This run uses the ASAP7 PDK with modified .lib files. The gates' delay, capacitance and power values were changed, so the results differ from those of the original ASAP7. The other PDK files (.lef, .gds, wire RC) are unchanged.

[src/rtl/pin_lock_if.sv]
// pin_lock_if: digit entry strobes, control requests and status outputs of
// the PIN-entry lock. The master side drives digits and requests, the slave
// side (the lock itself) drives the status outputs.
interface pin_lock_if #(
    parameter int DIGIT_W   = 4,
    parameter int MAX_TRIES = 3
);
    localparam int AW = $clog2(MAX_TRIES + 1);

    logic [DIGIT_W-1:0] din;
    logic               din_valid;
    logic               relock;
    logic               prog_en;
    logic               unlocked;
    logic               locked_out;
    logic [AW-1:0]      attempts_left;
    logic               bad_attempt;

    modport master (
        output din, din_valid, relock, prog_en,
        input  unlocked, locked_out, attempts_left, bad_attempt
    );

    modport slave (
        input  din, din_valid, relock, prog_en,
        output unlocked, locked_out, attempts_left, bad_attempt
    );
endinterface

[src/rtl/pin_lock.sv]
// pin_lock: generic PIN-entry lock with retry budget, timed lockout,
// inter-digit entry timeout, explicit relock and a per-attempt failure pulse.
// Optional PIN programming while unlocked is built when PIN_PROG_EN is
// defined; otherwise the PIN is the constant DEFAULT_PIN.
//
// state    | meaning
// ---------+------------------------------------------------------------
// ENTRY    | collecting digits into the entry shift register
// CHECK    | one-cycle compare of the full entry against the PIN
// UNLOCKED | open; waits for relock (or PIN programming when built)
// LOCKOUT  | retry budget exhausted; all input ignored until the timer ends
module pin_lock #(
    parameter int                         DIGIT_W        = 4,
    parameter int                         PIN_LEN        = 4,
    parameter logic [DIGIT_W*PIN_LEN-1:0] DEFAULT_PIN    = 16'hC0DE,
    parameter int                         MAX_TRIES      = 3,
    parameter int                         LOCKOUT_CYCLES = 64,
    parameter int                         ENTRY_TIMEOUT  = 16
) (
    input logic       clk,
    input logic       reset,
    pin_lock_if.slave bus
);
    localparam int PW = DIGIT_W * PIN_LEN;
    localparam int CW = $clog2(PIN_LEN + 1);
    localparam int FW = $clog2(MAX_TRIES + 1);
    localparam int LW = $clog2(LOCKOUT_CYCLES + 1);
    localparam int IW = (ENTRY_TIMEOUT > 0) ? $clog2(ENTRY_TIMEOUT + 1) : 1;

    localparam bit            TIMEOUT_ON = (ENTRY_TIMEOUT > 0);
    localparam logic [CW-1:0] LAST_DIGIT = CW'(PIN_LEN - 1);
    localparam logic [FW-1:0] TRIES      = FW'(MAX_TRIES);
    localparam logic [LW-1:0] LOCK_LOAD  = LW'(LOCKOUT_CYCLES);
    localparam logic [LW-1:0] LOCK_LAST  = LW'(1);
    localparam logic [IW-1:0] IDLE_LAST  = IW'((ENTRY_TIMEOUT > 0) ? ENTRY_TIMEOUT - 1 : 0);

    typedef enum logic [1:0] {
        ENTRY    = 2'd0,
        CHECK    = 2'd1,
        UNLOCKED = 2'd2,
        LOCKOUT  = 2'd3
    } state_t;

    state_t        state;
    logic [PW-1:0] entry_sr;
    logic [CW-1:0] digit_cnt;
    logic [FW-1:0] fail_cnt;
    logic [LW-1:0] lock_cnt;
    logic [IW-1:0] idle_cnt;

    logic          unlocked_q;
    logic          locked_out_q;
    logic          bad_attempt_q;
    logic [FW-1:0] attempts_left_q;

    logic [PW-1:0] pin_val;
    logic [FW-1:0] fail_inc;

    // New digits enter at the LS end, so the first digit typed ends up MS.
    function automatic logic [PW-1:0] shift_in(input logic [PW-1:0]      sr,
                                               input logic [DIGIT_W-1:0] d);
        return (sr << DIGIT_W) | PW'(d);
    endfunction

    // fail_cnt never sits at MAX_TRIES while in CHECK, so this cannot wrap.
    assign fail_inc = fail_cnt + 1'b1;

`ifdef PIN_PROG_EN
    logic [PW-1:0] pin_reg;
    logic [PW-1:0] stage_sr;
    logic [CW-1:0] prog_cnt;

    assign pin_val = pin_reg;
`else
    logic unused_prog_en;

    assign pin_val        = DEFAULT_PIN;
    assign unused_prog_en = bus.prog_en;
`endif

    // Lock sequencer: state, counters, shift registers and registered outputs.
    always_ff @(posedge clk or posedge reset) begin
        if (reset) begin
            state           <= ENTRY;
            entry_sr        <= '0;
            digit_cnt       <= '0;
            fail_cnt        <= '0;
            lock_cnt        <= '0;
            idle_cnt        <= '0;
            unlocked_q      <= 1'b0;
            locked_out_q    <= 1'b0;
            bad_attempt_q   <= 1'b0;
            attempts_left_q <= TRIES;
`ifdef PIN_PROG_EN
            pin_reg         <= DEFAULT_PIN;
            stage_sr        <= '0;
            prog_cnt        <= '0;
`endif
        end else begin
            bad_attempt_q <= 1'b0;
            // Status levels are registered views of the current state, which
            // puts the unlocked rise two edges after the final digit.
            unlocked_q    <= (state == UNLOCKED);
            locked_out_q  <= (state == LOCKOUT);

            case (state)
                ENTRY: begin
                    if (bus.din_valid) begin
                        entry_sr <= shift_in(entry_sr, bus.din);
                        idle_cnt <= '0;
                        if (digit_cnt == LAST_DIGIT) begin
                            digit_cnt <= '0;
                            state     <= CHECK;
                        end else begin
                            digit_cnt <= digit_cnt + 1'b1;
                        end
                    end else if (TIMEOUT_ON && (digit_cnt != '0)) begin
                        // A stale partial entry is dropped silently; it does
                        // not count against the retry budget.
                        if (idle_cnt == IDLE_LAST) begin
                            digit_cnt <= '0;
                            idle_cnt  <= '0;
                            entry_sr  <= '0;
                        end else begin
                            idle_cnt <= idle_cnt + 1'b1;
                        end
                    end
                end

                CHECK: begin
                    // Exact full-width compare; this is the only way into UNLOCKED.
                    if (entry_sr == pin_val) begin
                        state           <= UNLOCKED;
                        fail_cnt        <= '0;
                        attempts_left_q <= TRIES;
                    end else begin
                        bad_attempt_q   <= 1'b1;
                        fail_cnt        <= fail_inc;
                        attempts_left_q <= TRIES - fail_inc;
                        if (fail_inc == TRIES) begin
                            state    <= LOCKOUT;
                            lock_cnt <= LOCK_LOAD;
                        end else begin
                            state <= ENTRY;
                        end
                    end
                end

                UNLOCKED: begin
                    if (bus.relock) begin
                        state    <= ENTRY;
                        entry_sr <= '0;
`ifdef PIN_PROG_EN
                        stage_sr <= '0;
                        prog_cnt <= '0;
`endif
                    end
`ifdef PIN_PROG_EN
                    else if (bus.prog_en) begin
                        if (bus.din_valid) begin
                            if (prog_cnt == LAST_DIGIT) begin
                                // Commit the new PIN and relock automatically.
                                pin_reg  <= shift_in(stage_sr, bus.din);
                                stage_sr <= '0;
                                prog_cnt <= '0;
                                entry_sr <= '0;
                                state    <= ENTRY;
                            end else begin
                                stage_sr <= shift_in(stage_sr, bus.din);
                                prog_cnt <= prog_cnt + 1'b1;
                            end
                        end
                    end else begin
                        // Dropping prog_en mid-sequence abandons the staged PIN.
                        stage_sr <= '0;
                        prog_cnt <= '0;
                    end
`endif
                end

                LOCKOUT: begin
                    if (lock_cnt == LOCK_LAST) begin
                        state           <= ENTRY;
                        lock_cnt        <= '0;
                        fail_cnt        <= '0;
                        attempts_left_q <= TRIES;
                    end else begin
                        lock_cnt <= lock_cnt - 1'b1;
                    end
                end

                default: state <= ENTRY;
            endcase
        end
    end

    assign bus.unlocked      = unlocked_q;
    assign bus.locked_out    = locked_out_q;
    assign bus.bad_attempt   = bad_attempt_q;
    assign bus.attempts_left = attempts_left_q;

endmodule

[src/flat_wrapper.sv]
// flat-port wrapper written by rule: the top's interface ports become plain ports
module pin_lock_flat 
#(
    parameter int                         DIGIT_W        = 4,
    parameter int                         PIN_LEN        = 4,
    parameter logic [DIGIT_W*PIN_LEN-1:0] DEFAULT_PIN    = 16'hC0DE,
    parameter int                         MAX_TRIES      = 3,
    parameter int                         LOCKOUT_CYCLES = 64,
    parameter int                         ENTRY_TIMEOUT  = 16
)
  (clk, reset, bus_din, bus_din_valid, bus_relock, bus_prog_en, bus_unlocked, bus_locked_out, bus_attempts_left, bus_bad_attempt);
  pin_lock_if #(.DIGIT_W(DIGIT_W), .MAX_TRIES(MAX_TRIES)) bus_i ();
  input logic clk;
  input logic reset;
  input wire logic [$bits(bus_i.din)-1:0] bus_din;
  input wire logic [$bits(bus_i.din_valid)-1:0] bus_din_valid;
  input wire logic [$bits(bus_i.relock)-1:0] bus_relock;
  input wire logic [$bits(bus_i.prog_en)-1:0] bus_prog_en;
  output wire logic [$bits(bus_i.unlocked)-1:0] bus_unlocked;
  output wire logic [$bits(bus_i.locked_out)-1:0] bus_locked_out;
  output wire logic [$bits(bus_i.attempts_left)-1:0] bus_attempts_left;
  output wire logic [$bits(bus_i.bad_attempt)-1:0] bus_bad_attempt;
  assign bus_i.din = bus_din;
  assign bus_i.din_valid = bus_din_valid;
  assign bus_i.relock = bus_relock;
  assign bus_i.prog_en = bus_prog_en;
  assign bus_unlocked = bus_i.unlocked;
  assign bus_locked_out = bus_i.locked_out;
  assign bus_attempts_left = bus_i.attempts_left;
  assign bus_bad_attempt = bus_i.bad_attempt;
  pin_lock #(.DIGIT_W(DIGIT_W), .PIN_LEN(PIN_LEN), .DEFAULT_PIN(DEFAULT_PIN), .MAX_TRIES(MAX_TRIES), .LOCKOUT_CYCLES(LOCKOUT_CYCLES), .ENTRY_TIMEOUT(ENTRY_TIMEOUT)) u_core (.clk(clk), .reset(reset), .bus(bus_i));
endmodule
[config.mk]
export PLATFORM = asap7
export DESIGN_NAME = pin_lock_flat
export DESIGN_NICKNAME = d
export VERILOG_FILES = /design/src/rtl/pin_lock_if.sv /design/src/rtl/pin_lock.sv /design/src/flat_wrapper.sv
export SDC_FILE = /design/constraint.sdc
export NUM_CORES = 1
export LEC_CHECK = 0
export BC_NLDM_LIB_FILES = /design/modified/asap7sc7p5t_AO_RVT_FF_nldm_211120.lib /design/modified/asap7sc7p5t_INVBUF_RVT_FF_nldm_220122.lib /design/modified/asap7sc7p5t_OA_RVT_FF_nldm_211120.lib /design/modified/asap7sc7p5t_SIMPLE_RVT_FF_nldm_211120.lib /design/modified/asap7sc7p5t_SEQ_RVT_FF_nldm_220123.lib
export BUFFER_PORTS_ARGS = -buffer_cell BUFx2_ASAP7_75t_R
export CELL_PAD_IN_SITES_DETAIL_PLACEMENT = 0
export CELL_PAD_IN_SITES_GLOBAL_PLACEMENT = 1
export CORE_MARGIN = 0.75
export CORE_UTILIZATION = 44
export CORNER = BC
export CTS_CLUSTER_DIAMETER = 20
export DETAILED_ROUTE_END_ITERATION = 16
export PLACE_DENSITY_LB_ADDON = 0.1
export SYNTH_ARGS = -nofsm -noshare
export SYNTH_HDL_FRONTEND = slang
export SYNTH_SLANG_ARGS = --single-unit
[constraint.sdc]
# times in ps, capacitances in fF
create_clock -name clk -period 240 [get_ports clk]
set_clock_uncertainty 15 [all_clocks]
set_input_delay 48 -clock clk [delete_from_list [all_inputs] [get_ports clk]]
set_output_delay 48 -clock clk [all_outputs]
set_load 5 [all_outputs]
[asap7_excerpts/config.mk]
# Excerpt of asap7/config.mk
# A value set with ?= is a default, which the design's own settings replace.
export DONT_USE_CELLS          = *x1p*_ASAP7* *xp*_ASAP7*
export DONT_USE_CELLS          += SDF* ICG*
export IO_PLACER_H             ?= M4
export IO_PLACER_V             ?= M5
export MIN_ROUTING_LAYER       ?= M2
export MIN_CLK_ROUTING_LAYER   ?= M4
export MAX_ROUTING_LAYER       ?= M7
[asap7_excerpts/tech.lef]
# Excerpt of asap7/lef/asap7_tech_1x_201209.lef
LAYER M1
  TYPE ROUTING ;
  DIRECTION VERTICAL ;
  PITCH 0.036 ;
  WIDTH 0.018 ;
END M1
LAYER M2
  TYPE ROUTING ;
  DIRECTION HORIZONTAL ;
  WIDTH 0.018 ;
  PITCH 0.045 0.036 ;
END M2
LAYER M3
  TYPE ROUTING ;
  DIRECTION VERTICAL ;
  PITCH 0.036 ;
  WIDTH 0.018 ;
END M3
LAYER M4
  TYPE ROUTING ;
  DIRECTION HORIZONTAL ;
  PITCH 0.048 ;
  WIDTH 0.024 ;
END M4
LAYER M5
  TYPE ROUTING ;
  DIRECTION VERTICAL ;
  PITCH 0.048 ;
  WIDTH 0.024 ;
END M5
LAYER M6
  TYPE ROUTING ;
  DIRECTION HORIZONTAL ;
  PITCH 0.064 ;
  WIDTH 0.032 ;
END M6
LAYER M7
  TYPE ROUTING ;
  DIRECTION VERTICAL ;
  PITCH 0.064 ;
  WIDTH 0.032 ;
  TYPE ROUTING ;
  DIRECTION VERTICAL ;
END M7
# Excerpt of asap7/lef/asap7sc7p5t_28_R_1x_220121a.lef
SITE asap7sc7p5t
  CLASS CORE ;
  SIZE 0.054 BY 0.270 ;
END asap7sc7p5t
[asap7_excerpts/setRC.tcl]
# Excerpt of asap7/setRC.tcl
# Resistance in kohm and capacitance in fF, per um of wire. Final timing uses extracted values instead.
set_layer_rc -layer M2 -resistance 4.62311E-02 -capacitance 1.84542E-01
set_layer_rc -layer M3 -resistance 3.63251E-02 -capacitance 1.53955E-01
set_layer_rc -layer M4 -resistance 2.03083E-02 -capacitance 1.89434E-01
set_layer_rc -layer M5 -resistance 1.93005E-02 -capacitance 1.71593E-01
set_layer_rc -layer M6 -resistance 1.18619E-02 -capacitance 1.76146E-01
set_layer_rc -layer M7 -resistance 1.25311E-02 -capacitance 1.47030E-01
set_wire_rc -signal -resistance 3.23151E-02 -capacitance 1.73323E-01
set_wire_rc -clock -resistance 5.13971E-02 -capacitance 1.44549E-01
[asap7_excerpts/modified/cells.lib]
/* modified .lib: these are not the original PDK's values */
/* Excerpt of the modified library that the flow read. Cells: for some kinds of gate, the type with
   the most total area after synthesis (run 1). Some cells of the worst setup path after layout (run
   1) are included. Delay tables are given for some arcs of that path, cut to the rows and columns
   near its slews and loads. Where several tables fit an arc's edges, the slowest sets its delay;
   tables that set no delay on this path are left out. The other tables are samples, cut to their
   first index points. Units and nominal conditions, the same in each file, are given once. Other
   cells, attributes and tables are omitted. */
/* /design/modified/asap7sc7p5t_AO_RVT_FF_nldm_211120.lib (modified) */
library (asap7sc7p5t_AO_RVT_FF_nldm_211120) {
  delay_model : table_lookup;
  capacitive_load_unit (1,ff);
  leakage_power_unit : "1pW";
  time_unit : "1ps";
  voltage_unit : "1V";
  input_threshold_pct_fall : 50;
  input_threshold_pct_rise : 50;
  nom_voltage : 0.77;
  output_threshold_pct_fall : 50;
  output_threshold_pct_rise : 50;
  slew_lower_threshold_pct_fall : 10;
  slew_lower_threshold_pct_rise : 10;
  slew_upper_threshold_pct_fall : 90;
  slew_upper_threshold_pct_rise : 90;
  lu_table_template (delay_template_7x7_x1) {
    variable_1 : input_net_transition;
    variable_2 : total_output_net_capacitance;
  }
  cell (AO21x1_ASAP7_75t_R) {
    area : 0.08748;
    leakage_power () {
      value : 36.9068;
    }
    pin (Y) {
      direction : output;
      function : "(A1 * A2) + (B)";
      timing () {
        related_pin : "B";
        timing_sense : positive_unate;
        timing_type : combinational;
        when : "(!A1 * A2)";
        cell_rise (delay_template_7x7_x1) {
          index_1 ("10, 20");
          index_2 ("0.72, 1.44");
          values ( \
            "13.9615, 16.4473", \
            "16.4649, 19.0021" \
          );
        }
      }
    }
    pin (A1) {
      direction : input;
      capacitance : 0.651008;
      rise_capacitance : 0.651008;
      fall_capacitance : 0.642177;
    }
    pin (A2) {
      direction : input;
      capacitance : 0.665882;
      rise_capacitance : 0.665882;
      fall_capacitance : 0.665701;
    }
    pin (B) {
      direction : input;
      capacitance : 0.666186;
      rise_capacitance : 0.658159;
      fall_capacitance : 0.666186;
    }
  }
  cell (AOI21x1_ASAP7_75t_R) {
    area : 0.11664;
    pin (Y) {
      direction : output;
      function : "(!A1 * !B) + (!A2 * !B)";
      timing () {
        related_pin : "A1";
        timing_sense : negative_unate;
        timing_type : combinational;
        cell_rise (delay_template_7x7_x1) {
          index_1 ("20, 40");
          index_2 ("0.72, 1.44, 2.88, 5.76");
          values ( \
            "11.235, 14.0294, 19.032, 27.9006", \
            "13.8574, 17.2262, 23.1149, 33.1454" \
          );
        }
      }
    }
    pin (A1) {
      direction : input;
      capacitance : 1.30178;
      rise_capacitance : 1.28444;
      fall_capacitance : 1.30178;
    }
    pin (A2) {
      direction : input;
      capacitance : 1.14426;
      rise_capacitance : 1.14328;
      fall_capacitance : 1.14426;
    }
    pin (B) {
      direction : input;
      capacitance : 1.3037;
      rise_capacitance : 1.3037;
      fall_capacitance : 1.30109;
    }
  }
}
/* /design/modified/asap7sc7p5t_INVBUF_RVT_FF_nldm_220122.lib (modified) */
library (asap7sc7p5t_INVBUF_RVT_FF_nldm_211120) {
  lu_table_template (delay_template_7x7_x1) {
    variable_1 : input_net_transition;
    variable_2 : total_output_net_capacitance;
  }
  cell (BUFx2_ASAP7_75t_R) {
    area : 0.0729;
    leakage_power () {
      value : 48.708;
    }
    pin (Y) {
      direction : output;
      function : "A";
    }
    pin (A) {
      direction : input;
      capacitance : 0.669369;
      rise_capacitance : 0.669369;
      fall_capacitance : 0.668979;
    }
  }
  cell (BUFx6f_ASAP7_75t_R) {
    area : 0.1458;
    pin (Y) {
      direction : output;
      function : "A";
      timing () {
        related_pin : "A";
        timing_sense : positive_unate;
        timing_type : combinational;
        cell_rise (delay_template_7x7_x1) {
          index_1 ("10, 20, 40, 80");
          index_2 ("5.76, 11.52, 23.04");
          values ( \
            "10.2562, 12.3237, 16.1527", \
            "12.0701, 14.1465, 17.9988", \
            "14.5701, 16.6986, 20.5495", \
            "17.8422, 20.0417, 23.8987" \
          );
        }
      }
    }
    pin (A) {
      direction : input;
      capacitance : 1.54647;
      rise_capacitance : 1.54647;
      fall_capacitance : 1.54236;
    }
  }
  cell (INVx1_ASAP7_75t_R) {
    area : 0.04374;
    leakage_power () {
      value : 17.2866;
    }
    pin (Y) {
      direction : output;
      function : "!A";
      timing () {
        related_pin : "A";
        timing_sense : negative_unate;
        timing_type : combinational;
        cell_rise (delay_template_7x7_x1) {
          index_1 ("5, 10, 20");
          index_2 ("0.72, 1.44");
          values ( \
            "4.01549, 5.54232", \
            "5.15819, 6.84248", \
            "6.77535, 9.01259" \
          );
        }
      }
    }
    pin (A) {
      direction : input;
      capacitance : 0.813622;
      rise_capacitance : 0.813577;
      fall_capacitance : 0.813622;
    }
  }
}
/* /design/modified/asap7sc7p5t_OA_RVT_FF_nldm_211120.lib (modified) */
library (asap7sc7p5t_OA_RVT_FF_nldm_211120) {
  lu_table_template (delay_template_7x7_x1) {
    variable_1 : input_net_transition;
    variable_2 : total_output_net_capacitance;
  }
  power_lut_template (power_template_7x7_x1) {
    variable_1 : input_transition_time;
    variable_2 : total_output_net_capacitance;
  }
  cell (OAI21x1_ASAP7_75t_R) {
    area : 0.11664;
    leakage_power () {
      value : 43.9558;
    }
    pin (Y) {
      direction : output;
      function : "(!A1 * !A2) + (!B)";
      timing () {
        related_pin : "A1";
        timing_sense : negative_unate;
        timing_type : combinational;
        cell_rise (delay_template_7x7_x1) {
          index_1 ("5, 10, 20");
          index_2 ("0.72, 1.44, 2.88");
          values ( \
            "6.78545, 8.49064, 11.7898", \
            "8.12527, 9.80371, 13.113", \
            "10.3613, 12.4373, 15.9822" \
          );
        }
      }
      internal_power () {
        related_pin : "B";
        when : "(!A1 * A2)";
        rise_power (power_template_7x7_x1) {
          index_1 ("5, 10");
          index_2 ("0.72, 1.44");
          values ( \
            "0.784579, 0.79975", \
            "0.766404, 0.775558" \
          );
        }
      }
    }
    pin (A1) {
      direction : input;
      capacitance : 1.77207;
      rise_capacitance : 1.77207;
      fall_capacitance : 1.75164;
    }
    pin (A2) {
      direction : input;
      capacitance : 1.54286;
      rise_capacitance : 1.54098;
      fall_capacitance : 1.54286;
    }
    pin (B) {
      direction : input;
      capacitance : 1.97181;
      rise_capacitance : 1.97093;
      fall_capacitance : 1.97181;
    }
  }
}
/* /design/modified/asap7sc7p5t_SIMPLE_RVT_FF_nldm_211120.lib (modified) */
library (asap7sc7p5t_SIMPLE_RVT_FF_nldm_250407) {
  lu_table_template (delay_template_7x7) {
    variable_1 : input_net_transition;
    variable_2 : total_output_net_capacitance;
  }
  power_lut_template (power_template_7x7) {
    variable_1 : input_transition_time;
    variable_2 : total_output_net_capacitance;
  }
  cell (AND3x1_ASAP7_75t_R) {
    area : 0.08748;
    cell_leakage_power : 22.5688;
    leakage_power () {
      value : 22.5688;
    }
    pin (Y) {
      direction : output;
      function : "(A * B * C)";
      timing () {
        related_pin : "B";
        timing_sense : positive_unate;
        timing_type : combinational;
        cell_rise (delay_template_7x7) {
          index_1 ("10, 20, 40");
          index_2 ("0.72, 1.44");
          values ( \
            "20.3764, 23.3629", \
            "22.5162, 25.5193", \
            "25.6214, 28.7056" \
          );
        }
      }
    }
    pin (A) {
      direction : input;
      capacitance : 0.783986;
      rise_capacitance : 0.782906;
      fall_capacitance : 0.783986;
    }
    pin (B) {
      direction : input;
      capacitance : 0.734936;
      rise_capacitance : 0.734936;
      fall_capacitance : 0.721531;
    }
    pin (C) {
      direction : input;
      capacitance : 0.7745;
      rise_capacitance : 0.7745;
      fall_capacitance : 0.760174;
    }
  }
  cell (NAND2x1_ASAP7_75t_R) {
    area : 0.08748;
    cell_leakage_power : 26.2882;
    leakage_power () {
      value : 26.2882;
    }
    pin (Y) {
      direction : output;
      function : "(!A) + (!B)";
      timing () {
        related_pin : "A";
        timing_sense : negative_unate;
        timing_type : combinational;
        cell_rise (delay_template_7x7) {
          index_1 ("5, 10");
          index_2 ("0.72, 1.44, 2.88");
          values ( \
            "6.66925, 8.39119, 11.7384", \
            "8.07882, 9.81105, 13.181" \
          );
        }
      }
    }
    pin (A) {
      direction : input;
      capacitance : 1.18688;
      rise_capacitance : 1.18688;
      fall_capacitance : 1.14984;
    }
    pin (B) {
      direction : input;
      capacitance : 1.1886;
      rise_capacitance : 1.18683;
      fall_capacitance : 1.1886;
    }
  }
  cell (NOR2x1_ASAP7_75t_R) {
    area : 0.08748;
    cell_leakage_power : 17.4317;
    leakage_power () {
      value : 17.4317;
    }
    pin (Y) {
      direction : output;
      function : "(!A * !B)";
      timing () {
        related_pin : "A";
        timing_sense : negative_unate;
        timing_type : combinational;
        cell_rise (delay_template_7x7) {
          index_1 ("5, 10");
          index_2 ("0.72, 1.44, 2.88");
          values ( \
            "6.93307, 8.86336, 12.6387", \
            "8.1784, 10.1703, 13.9646" \
          );
        }
      }
    }
    pin (A) {
      direction : input;
      capacitance : 1.18749;
      rise_capacitance : 1.1475;
      fall_capacitance : 1.18749;
    }
    pin (B) {
      direction : input;
      capacitance : 1.20357;
      rise_capacitance : 1.20357;
      fall_capacitance : 1.20143;
    }
  }
  cell (OR3x2_ASAP7_75t_R) {
    area : 0.10206;
    pin (Y) {
      direction : output;
      function : "(A) + (B) + (C)";
      timing () {
        related_pin : "C";
        timing_sense : positive_unate;
        timing_type : combinational;
        cell_fall (delay_template_7x7) {
          index_1 ("20, 40");
          index_2 ("2.88, 5.76");
          values ( \
            "34.4282, 39.858", \
            "37.8978, 43.4048" \
          );
        }
      }
    }
    pin (A) {
      direction : input;
      capacitance : 0.621842;
      rise_capacitance : 0.621842;
      fall_capacitance : 0.620859;
    }
    pin (B) {
      direction : input;
      capacitance : 0.582477;
      rise_capacitance : 0.571227;
      fall_capacitance : 0.582477;
    }
    pin (C) {
      direction : input;
      capacitance : 0.611238;
      rise_capacitance : 0.59885;
      fall_capacitance : 0.611238;
    }
  }
  cell (OR4x1_ASAP7_75t_R) {
    area : 0.10206;
    cell_leakage_power : 32.7792;
    leakage_power () {
      value : 32.7792;
    }
    pin (Y) {
      direction : output;
      function : "(A) + (B) + (C) + (D)";
      internal_power () {
        related_pin : "D";
        rise_power (power_template_7x7) {
          index_1 ("5, 10");
          index_2 ("0.72, 1.44");
          values ( \
            "0.512152, 0.528828", \
            "0.507716, 0.524667" \
          );
        }
      }
    }
    pin (A) {
      direction : input;
      capacitance : 0.624084;
      rise_capacitance : 0.624084;
      fall_capacitance : 0.622611;
    }
    pin (B) {
      direction : input;
      capacitance : 0.582963;
      rise_capacitance : 0.572037;
      fall_capacitance : 0.582963;
    }
    pin (C) {
      direction : input;
      capacitance : 0.581717;
      rise_capacitance : 0.569683;
      fall_capacitance : 0.581717;
    }
    pin (D) {
      direction : input;
      capacitance : 0.598921;
      rise_capacitance : 0.585836;
      fall_capacitance : 0.598921;
    }
  }
  cell (TIEHIx1_ASAP7_75t_R) {
    area : 0.04374;
    cell_leakage_power : 0.319993;
    leakage_power () {
      value : 0.319993;
    }
    pin (H) {
      direction : output;
      function : "1";
    }
  }
  cell (XOR2x2_ASAP7_75t_R) {
    area : 0.16038;
    cell_leakage_power : 80.4372;
    leakage_power () {
      value : 80.4372;
    }
    pin (Y) {
      direction : output;
      function : "(A * !B) + (!A * B)";
      timing () {
        related_pin : "A";
        timing_sense : non_unate;
        timing_type : combinational;
        cell_rise (delay_template_7x7) {
          index_1 ("5, 10, 20");
          index_2 ("1.44, 2.88, 5.76");
          values ( \
            "24.175, 26.8806, 31.4864", \
            "25.7107, 28.4206, 33.0254", \
            "28.3813, 31.0935, 35.7012" \
          );
        }
      }
    }
    pin (A) {
      direction : input;
      capacitance : 1.04562;
      rise_capacitance : 0.964655;
      fall_capacitance : 1.04562;
    }
    pin (B) {
      direction : input;
      capacitance : 1.13583;
      rise_capacitance : 1.13583;
      fall_capacitance : 1.12896;
    }
  }
}
/* /design/modified/asap7sc7p5t_SEQ_RVT_FF_nldm_220123.lib (modified) */
library (asap7sc7p5t_SEQ_RVT_FF_nldm_220123) {
  lu_table_template (delay_template_7x7) {
    variable_1 : input_net_transition;
    variable_2 : total_output_net_capacitance;
  }
  power_lut_template (passive_power_template_7x1) {
    variable_1 : input_transition_time;
  }
  cell (DFFASRHQNx1_ASAP7_75t_R) {
    area : 0.37908;
    leakage_power () {
      value : 89.6154;
    }
    pin (QN) {
      direction : output;
      function : "IQN";
      timing () {
        related_pin : "CLK";
        timing_sense : non_unate;
        timing_type : rising_edge;
        cell_fall (delay_template_7x7) {
          index_1 ("10, 20, 40");
          index_2 ("1.44, 2.88, 5.76, 11.52");
          values ( \
            "36.9406, 42.4992, 50.9739, 64.6449", \
            "39.401, 44.9672, 53.4424, 67.111", \
            "43.0502, 48.6083, 57.0904, 70.7673" \
          );
        }
      }
    }
    pin (CLK) {
      direction : input;
      capacitance : 0.603782;
      rise_capacitance : 0.603782;
      fall_capacitance : 0.60355;
      internal_power () {
        when : "(!D * !RESETN * !SETN * !QN)";
        rise_power (passive_power_template_7x1) {
          index_1 ("5, 10");
          values ( \
            "0.438195, 0.431855" \
          );
        }
      }
    }
    pin (D) {
      direction : input;
      capacitance : 0.748115;
      rise_capacitance : 0.748115;
      fall_capacitance : 0.744613;
    }
    pin (RESETN) {
      direction : input;
      capacitance : 0.963491;
      rise_capacitance : 0.963491;
      fall_capacitance : 0.960364;
    }
    pin (SETN) {
      direction : input;
      capacitance : 1.39735;
      rise_capacitance : 1.39453;
      fall_capacitance : 1.39735;
    }
    ff (IQN,IQNN) {
      clear : "!SETN";
      clocked_on : "CLK";
      next_state : "!D";
      preset : "!RESETN";
    }
  }
}
Results with the modified .lib:
# == Yosys cells after proc, flatten, opt, wreduce, memory -nomap -nowiden ==
# Cells that the tools add are included.
# classes
add_sub_neg,5
eq_ne,16
n_mux,30
bitwise_logic,1
reduce_logical,12
# op_table
op,count
16-bit two-way mux,4
16-bit one-hot mux with 2 select lines,1
7-bit two-way mux,3
2-bit two-way mux,9
"16-bit equality test, second input constant",1
16-bit by 4-bit bitwise OR with 16-bit output,1
5-bit two-way mux,3
7-bit one-hot mux with 2 select lines,1
3-bit two-way mux,4
"2-bit inequality test, second input constant",4
2-bit one-hot mux with 2 select lines,2
2-bit one-hot mux with 4 select lines,1
4-bit AND reduction,2
2-bit nonzero test,4
"7-bit by 1-bit equality test with 1-bit output, second input constant",1
"7-bit by 1-bit subtractor with 7-bit output, second input constant",1
"2-bit equality test, second input constant",3
"3-bit by 2-bit inequality test with 1-bit output, second input constant",2
3-bit AND reduction,2
"5-bit by 1-bit adder with 5-bit output, second input constant",1
"5-bit by 4-bit equality test with 1-bit output, second input constant",1
"2-bit by 1-bit inequality test with 1-bit output, second input constant",2
2-bit AND reduction,2
"3-bit by 1-bit adder with 3-bit output, second input constant",1
7 further kinds,8
# word_totals
regBits,40
in_bits,9
out_inout_bits,5
word_cells,74

# == Logic depth before layout (Yosys ltp) ==
# Gate-level depths: netlist (run 1).
# logic_depth
word_depth,5
ltp_mapped,7
depth_no_buf,5

# == Least setup slack after synthesis (run 1) ==
# OpenSTA, ideal clock, no wires.
# synth_timing
path_type,register to register
from,register u_core.idle_cnt[1]
to,register u_core.entry_sr[0]
setup_time_ps,13.1
arrival_time_ps,205.6
required_ps,211.9
setup_slack_ps,6.3
stages_incl_launch_ff,7
n_path_buf,1
period_less_slack_ps,233.7
path_cell_list,DFFASRHQNx1 OR3x2 OR4x1 AOI21x1 BUFx6f AND3x1 AO21x2
# synth_via
elab_chain_len,3
# synth_lines
item,line_no,rtl
"start, declared",pin_lock.sv:49,logic [IW-1:0] idle_cnt;
"start signal, assigned",pin_lock.sv:125,idle_cnt <= idle_cnt + 1'b1;
5-bit by 4-bit equality test with 1-bit output,pin_lock.sv:120,if (idle_cnt == IDLE_LAST) begin
3-bit by 2-bit inequality test with 1-bit output (no source line),--,
4-bit AND reduction (no source line),--,
"end signal, assigned",pin_lock.sv:109,"entry_sr <= shift_in(entry_sr, bus.din);"
"end, declared",pin_lock.sv:45,logic [PW-1:0] entry_sr;
# No other way between the ends.
# A chain may end at the register's enable or synchronous reset.

# == Worst setup path after layout (run 1) ==
# layout_timing
from,register u_core.idle_cnt[2]
to,register u_core.entry_sr[12]
# Same word-level chain as after synthesis.

# == Use of the excerpt's cells after synthesis (run 1) ==
# synth_cells_by_type
cell_type,count,area_um2
DFFASRHQNx1,40,15.163
OAI21x1,16,1.866
OR4x1,15,1.531
INVx1,33,1.443
AO21x1,16,1.400
AND3x1,15,1.312
AOI21x1,6,0.700
NAND2x1,8,0.700
BUFx2,8,0.583
NOR2x1,5,0.437
XOR2x2,2,0.321
BUFx6f,2,0.292
OR3x2,2,0.204
TIEHIx1,1,0.044
types not in the excerpt (13),38,4.024
total,207,30.020

# == Cell delays on the worst setup path of the routed design (run 1) ==
# Extracted parasitics: loads include the wires, and delays are computed at the effective capacitance, not at the whole load.
# layout_launch
path_type,register to register
launch_clk_at_ps,29.8
# layout_path_arcs
cell_type,pins,edge_in_out,input_wire_delay_ps,input_transition_ps,output_load_fF,cell_delay_ps,out_arrival_ps
DFFASRHQNx1,CLK -> QN,rise -> fall,0.0,23.2,3.64,47.5,77.3
OR3x2,C -> Y,fall -> fall,0.5,28.2,4.98,39.4,117.2
OR4x1,D -> Y,fall -> fall,0.8,23.7,2.15,38.4,156.4
AOI21x1,A1 -> Y,fall -> rise,0.2,20.8,1.59,14.6,171.2
BUFx6f,A -> Y,rise -> rise,0.1,24.9,20.51,15.8,187.1
AND3x1,B -> Y,rise -> rise,4.2,22.8,0.75,23.1,214.4
AO21x1,B -> Y,rise -> rise,0.1,11.3,0.79,14.5,228.9
# layout_capture
arrival_time_ps,229.0
required_ps,244.1
setup_slack_ps,15.1

Results with the modified .lib:
==> results.cfg, run 1 <==
[timing]
setup_violations = 0
worstMarginPinSlew_ps = 97.6
rsz0062_at_grt = no
slew_headroom_pct = 69.5
slew_violations = 0
fin_crit_sh_pct = 93.7
period_needed_ps = 225
max_freq_mhz = 4450
hold_viol = 0
fin_setup_tns_ps = 0
holdWs_ps = 20.2

[floorplan]
io_pins = 14
dieArea_um2 = 95.3
die_y_um = 9.76
die_w_um = 9.76
coreArea_um2 = 66.5
std_cell_rows = 30
start_util_pct = 45.2

[clock_tree]
post-cts-setup-buffer-count = 0
h-tree-depth = 2
cts_buffer_depth = 2
cts_buffers = 5
hold_buffers = 0
cts-root-buf = BUFx2
clkTransAtPathRegs_ps = 24
cts.sinks = 40
clk_latency_ps = 30
cts_resized = 0
cts_tree = built

[finish]
final_nets = 274
antennaDiodeCount = 0
area_growth_pct = 16.8
layout.cells.non_filler = 326
drive_above_1_share_pct = 20.7

[run_status]
status = complete, no violations

[placed_design]
dp_hpwl_um = 352
dp.cells = 318
port_buffers = 12
gp_congestion = 0.533

[setup_path]
max_stage_delay_ps = 47
critPathKind = register to register
path_buf_inv = 1
crit_path_end_kind = register
required_ps = 244
cpMaxStageDelayCell = DFFASRHQNx1
critPathLaunchType = register
worstPathCellList = OR3x2 > OR4x1 > AOI21x1 > BUFx6f > AND3x1 > AO21x1
critPathTopFamily = simple AND/OR/NAND/NOR gates
cp_max_fo = 16
worstPathArrival_ps = 229

[synthesis]
synth_seq_area_share_pct = 50.5
yosysWarnings = 1
synthCells = 207
ys_ff_latch = 40
ys.flop_type = DFFASRHQNx1
synth.distinct_cells = 27
avgSynthCellArea_um2 = 0.145
async_flop_share_pct = 100
synth.cell_area_um2 = 30.0

[grt]
grt_overflow_total = 0
grt_use_total_pct = 6.96
grt_first_pass_wirelength_um = 869
grt_pass1_vias = 1915
grt_max_degree = 27

[power_and_ir_drop]
p_per_area_mw_per_mm2 = 39100
leakage_nw = 7.13
p_total_mw = 1.37
ir_drop_mv = 5.89

[drt]
dr.first_iter.drc_count = 28
route.m3.wl_um = 251
highest_layer = M5
vias = 2000
route.detailed.drc = 0
avgRoutedWirePerCell_um = 1.52
ant_nets = 0
drt-m2-wl_um = 211
via_per_inst = 6.13
route.m4.wl_um = 21
routed_wl_um = 494
firstDrtPassIters = 2

[hold_path]
hp-class = register to register

[job]
cap_violations = 0
-- Yosys cell counts, types with 3 or more instances --
library cell	count	area, um^2
DFFASRHQNx1	40	15.2
INVx1	33	1.44
AO21x1	16	1.40
OAI21x1	16	1.87
AND3x1	15	1.31
OR4x1	15	1.53
OA21x2	10	1.02
BUFx2	8	0.583
NAND2x1	8	0.700
AND4x1	7	0.714
AND2x2	6	0.525
AOI21x1	6	0.700
NOR2x1	5	0.437
OR3x1	3	0.262
-- layout by cell type, fill, tap and decap left out, types with 7 or more instances in the layout --
master	Yosys	layout
AND3x1	15	15
AND4x1	7	7
OAI21x1	16	16
NAND2x1	8	8
AO21x1	16	16
DFFASRHQNx1	40	40
TIEHIx1	1	40
BUFx2	8	17
OR4x1	15	15
BUFx3	0	8
INVx1	33	33
OA21x2	10	10
-- path summary, 6_finish.rpt --
kind	cells after the start	to	start	slack [ps]
setup reg to reg	6	u_core.entry_sr[12]	u_core.idle_cnt[2]	15
min in group asynchronous	2	u_core.digit_cnt[1]	reset	20
hold / removal	1	u_core.entry_sr[15]	u_core.entry_sr[15]	20
max in group asynchronous	3	u_core.entry_sr[6]	reset	142
hold reg to reg	1	u_core.entry_sr[15]	u_core.entry_sr[15]	20
setup / recovery	6	u_core.entry_sr[12]	u_core.idle_cnt[2]	15
-- sequential cells by signal, indices dropped and copies added (netlist names) --
name,flops
u_core.lock_cnt,7
u_core.bus.locked_out,1
u_core.entry_sr,16
u_core.bus.attempts_left,2
u_core.fail_cnt,2
u_core.bus.bad_attempt,1
u_core.state,2
u_core.bus.unlocked,1
u_core.digit_cnt,3
u_core.idle_cnt,5
-- layer usage --
layer  global-route usage [%]  up-vias
M4                       1.69       13
M1                          -      785
M3                       14.3       67
M5                       1.94        0
M6                          0        0
M7                          0        -
M2                       15.9     1135
-- where the power goes --
group	internal (mW)	total (mW)	switching, mW
clock	0.0607	0.162	0.101
sequential	0.460	0.561	0.101
combinational	0.340	0.648	0.308
total	0.861	1.37	0.510
-- final cells by class --
class                      instances  area (um^2)
fill                             370         31.4
sequential                        40         15.2
multi-input combinational        123         12.5
timing repair buffer              22         1.87
tap                               60         1.75
tie                               40         1.75
inverter                          33         1.44
clock buffer                       5        0.365
clock inverter                     3        0.219
-- through the flow --
step	setup slack (ps)	utilization, %	instance area (um^2)
detailed placement	19.9	51.8	34.5
global placement	21.4	51.8	34.5
finish	15.1	52.7	35.1
global route	8.48	52.7	35.1
CTS	16.8	52.7	35.1
floorplan	6.33	-	31.7
-- kinds of logic after synthesis --
group,Yosys count,synth area share (%)
other,1,0.146
buffers and inverters,43,7.72
DFF,40,50.5
AOI/OAI and AO/OA,58,21.0
and+or+nand+nor,63,19.5
xor gates and xnor gates,2,1.07
No activity file was read; power rests on OpenSTA's default activity.
==> run 2, diff against run 1 <==
Settings changed: MAX_ROUTING_LAYER from default to M5.
Results with the modified .lib:
==> results.cfg, run 2 (synthesis results as in run 1) <==
[setup_path]
critPathLaunchType = register
cp_max_fo = 16
worstPathArrival_ps = 230
crit_path_end_kind = register
critPathKind = register to register
required_ps = 244

[job]
cap_violations = 0

[drt]
routed_wl_um = 496
firstDrtPassIters = 3
route.m4.wl_um = 19
route.detailed.drc = 0
vias = 1967
avgRoutedWirePerCell_um = 1.52
ant_nets = 0
drt-m2-wl_um = 213
route.m3.wl_um = 251
dr.first_iter.drc_count = 28
via_per_inst = 6.03

[clock_tree]
cts_buffer_depth = 2
post-cts-setup-buffer-count = 0
clk_latency_ps = 31
clkTransAtPathRegs_ps = 23
cts.sinks = 40
cts_resized = 0
h-tree-depth = 2
cts_buffers = 5
cts_tree = built
cts-root-buf = BUFx2
hold_buffers = 0

[finish]
area_growth_pct = 17.3
final_nets = 274
fin_util_pct = 53.0
antennaDiodeCount = 0
regMostFlops = u_core.entry_sr
most-common-layout-cells = 40 x DFFASRHQNx1, 40 x TIEHIx1, 33 x INVx1
largest_register_ffs = 16
fin_area_um2 = 35.2
reg_top3 = u_core.entry_sr (16), u_core.lock_cnt (7), u_core.idle_cnt (5)
drive_above_1_share_pct = 20.7

[grt]
grt_pass1_vias = 1850
grt_max_degree = 27
grt_use_total_pct = 9.10
grt_first_pass_wirelength_um = 858
grt_overflow_total = 0

[floorplan]
die_y_um = 9.76
coreArea_um2 = 66.5
start_util_pct = 45.2
dieArea_um2 = 95.3
io_pins = 14
die_w_um = 9.76
std_cell_rows = 30

[timing]
holdWs_ps = 19.7
rsz0062_at_grt = no
max_freq_mhz = 4430
setup_ws_ps = 14.4
setup_violations = 0
slew_violations = 0
hold_viol = 0
period_needed_ps = 226
worstMarginPinSlew_ps = 99.9
fin_setup_tns_ps = 0
slew_headroom_pct = 68.8
fin_crit_sh_pct = 94.0

[power_and_ir_drop]
seqPwrFrac_pct = 39.4
swShare_pct = 35.9
combPwrFrac_pct = 45.6
p_int_mw = 0.911
p_sw_mw = 0.511
p_per_area_mw_per_mm2 = 40400
power_frac_clock_pct = 15.0
ir_drop_mv = 6.52
leakage_nw = 7.24

[placed_design]
gp_congestion = 0.583
dpl_cell_area_um2 = 34.5
post-place-ws_ps = 20.1
port_buffers = 12
dp_hpwl_um = 355

[run_status]
status = complete, no violations

[hold_path]
hp-class = primary input to asynchronous set/reset pin
-- run 2: changes by cell type in the layout (fill, tap and decap cells not counted) --
cell / before / now
INVx3: 0 / 1
INVx5: 1 / 0
BUFx12f: 0 / 1
INVx2: 2 / 1
-- run 2: power by group through the flow --
stage / clock (mW) / sequential (mW) / combinational, mW
floorplan: 0 / 0.559 / 0.577
global placement: 0 / 0.571 / 0.647
detailed placement: 0 / 0.571 / 0.650
CTS: 0.217 / 0.562 / 0.651
global route: 0.224 / 0.569 / 0.675
finish: 0.213 / 0.561 / 0.648
-- run 2: path summary, 6_finish.rpt --
kind / startpoint / end / depth (start not counted) / slack (ps)
worst max-delay path: u_core.idle_cnt[2] / u_core.entry_sr[0] / 6 / 14
worst min-delay path: reset / u_core.digit_cnt[1] / 2 / 20
worst max register to register: u_core.idle_cnt[2] / u_core.entry_sr[0] / 6 / 14
worst min register to register: u_core.entry_sr[15] / u_core.entry_sr[15] / 1 / 20
max in group asynchronous: reset / u_core.lock_cnt[5] / 3 / 141
min in group clk: u_core.entry_sr[15] / u_core.entry_sr[15] / 1 / 20
-- run 2: cell type report --
type | count | area (um^2)
timing repair buffer | 22 | 1.87
multi-input combinational | 123 | 12.5
fill | 385 | 31.3
inverter | 33 | 1.44
clock buffer | 6 | 0.627
clock inverter | 2 | 0.131
sequential | 40 | 15.2
tap | 60 | 1.75
tie | 40 | 1.75
-- run 2: per-layer routing --
metal | share of wire, % | vias up | GRT usage [%]
M3 | 51 | 60 | 14.0
M4 | 3.8 | 14 | 1.90
M6 | 0 | 0 | -
M1 | - | 785 | -
M7 | 0 | - | -
M2 | 43 | 1108 | 15.9
M5 | 2.2 | 0 | 2.25
-- run 2: worst max-delay path, cell delays in order (launching register included) --
cell and delay, ps:
DFFASRHQNx1 47, OR3x2 39, OR4x1 38, AOI21x1 15, BUFx6f 16, AND3x1 23
AO21x2 15
-- run 2: through the flow --
stage                     instances  total power [mW]
final                           326              1.42
after global routing            326              1.47
after CTS                       326              1.43
after detailed placement        318              1.22
after global placement          318              1.22
after floorplan                 246              1.14
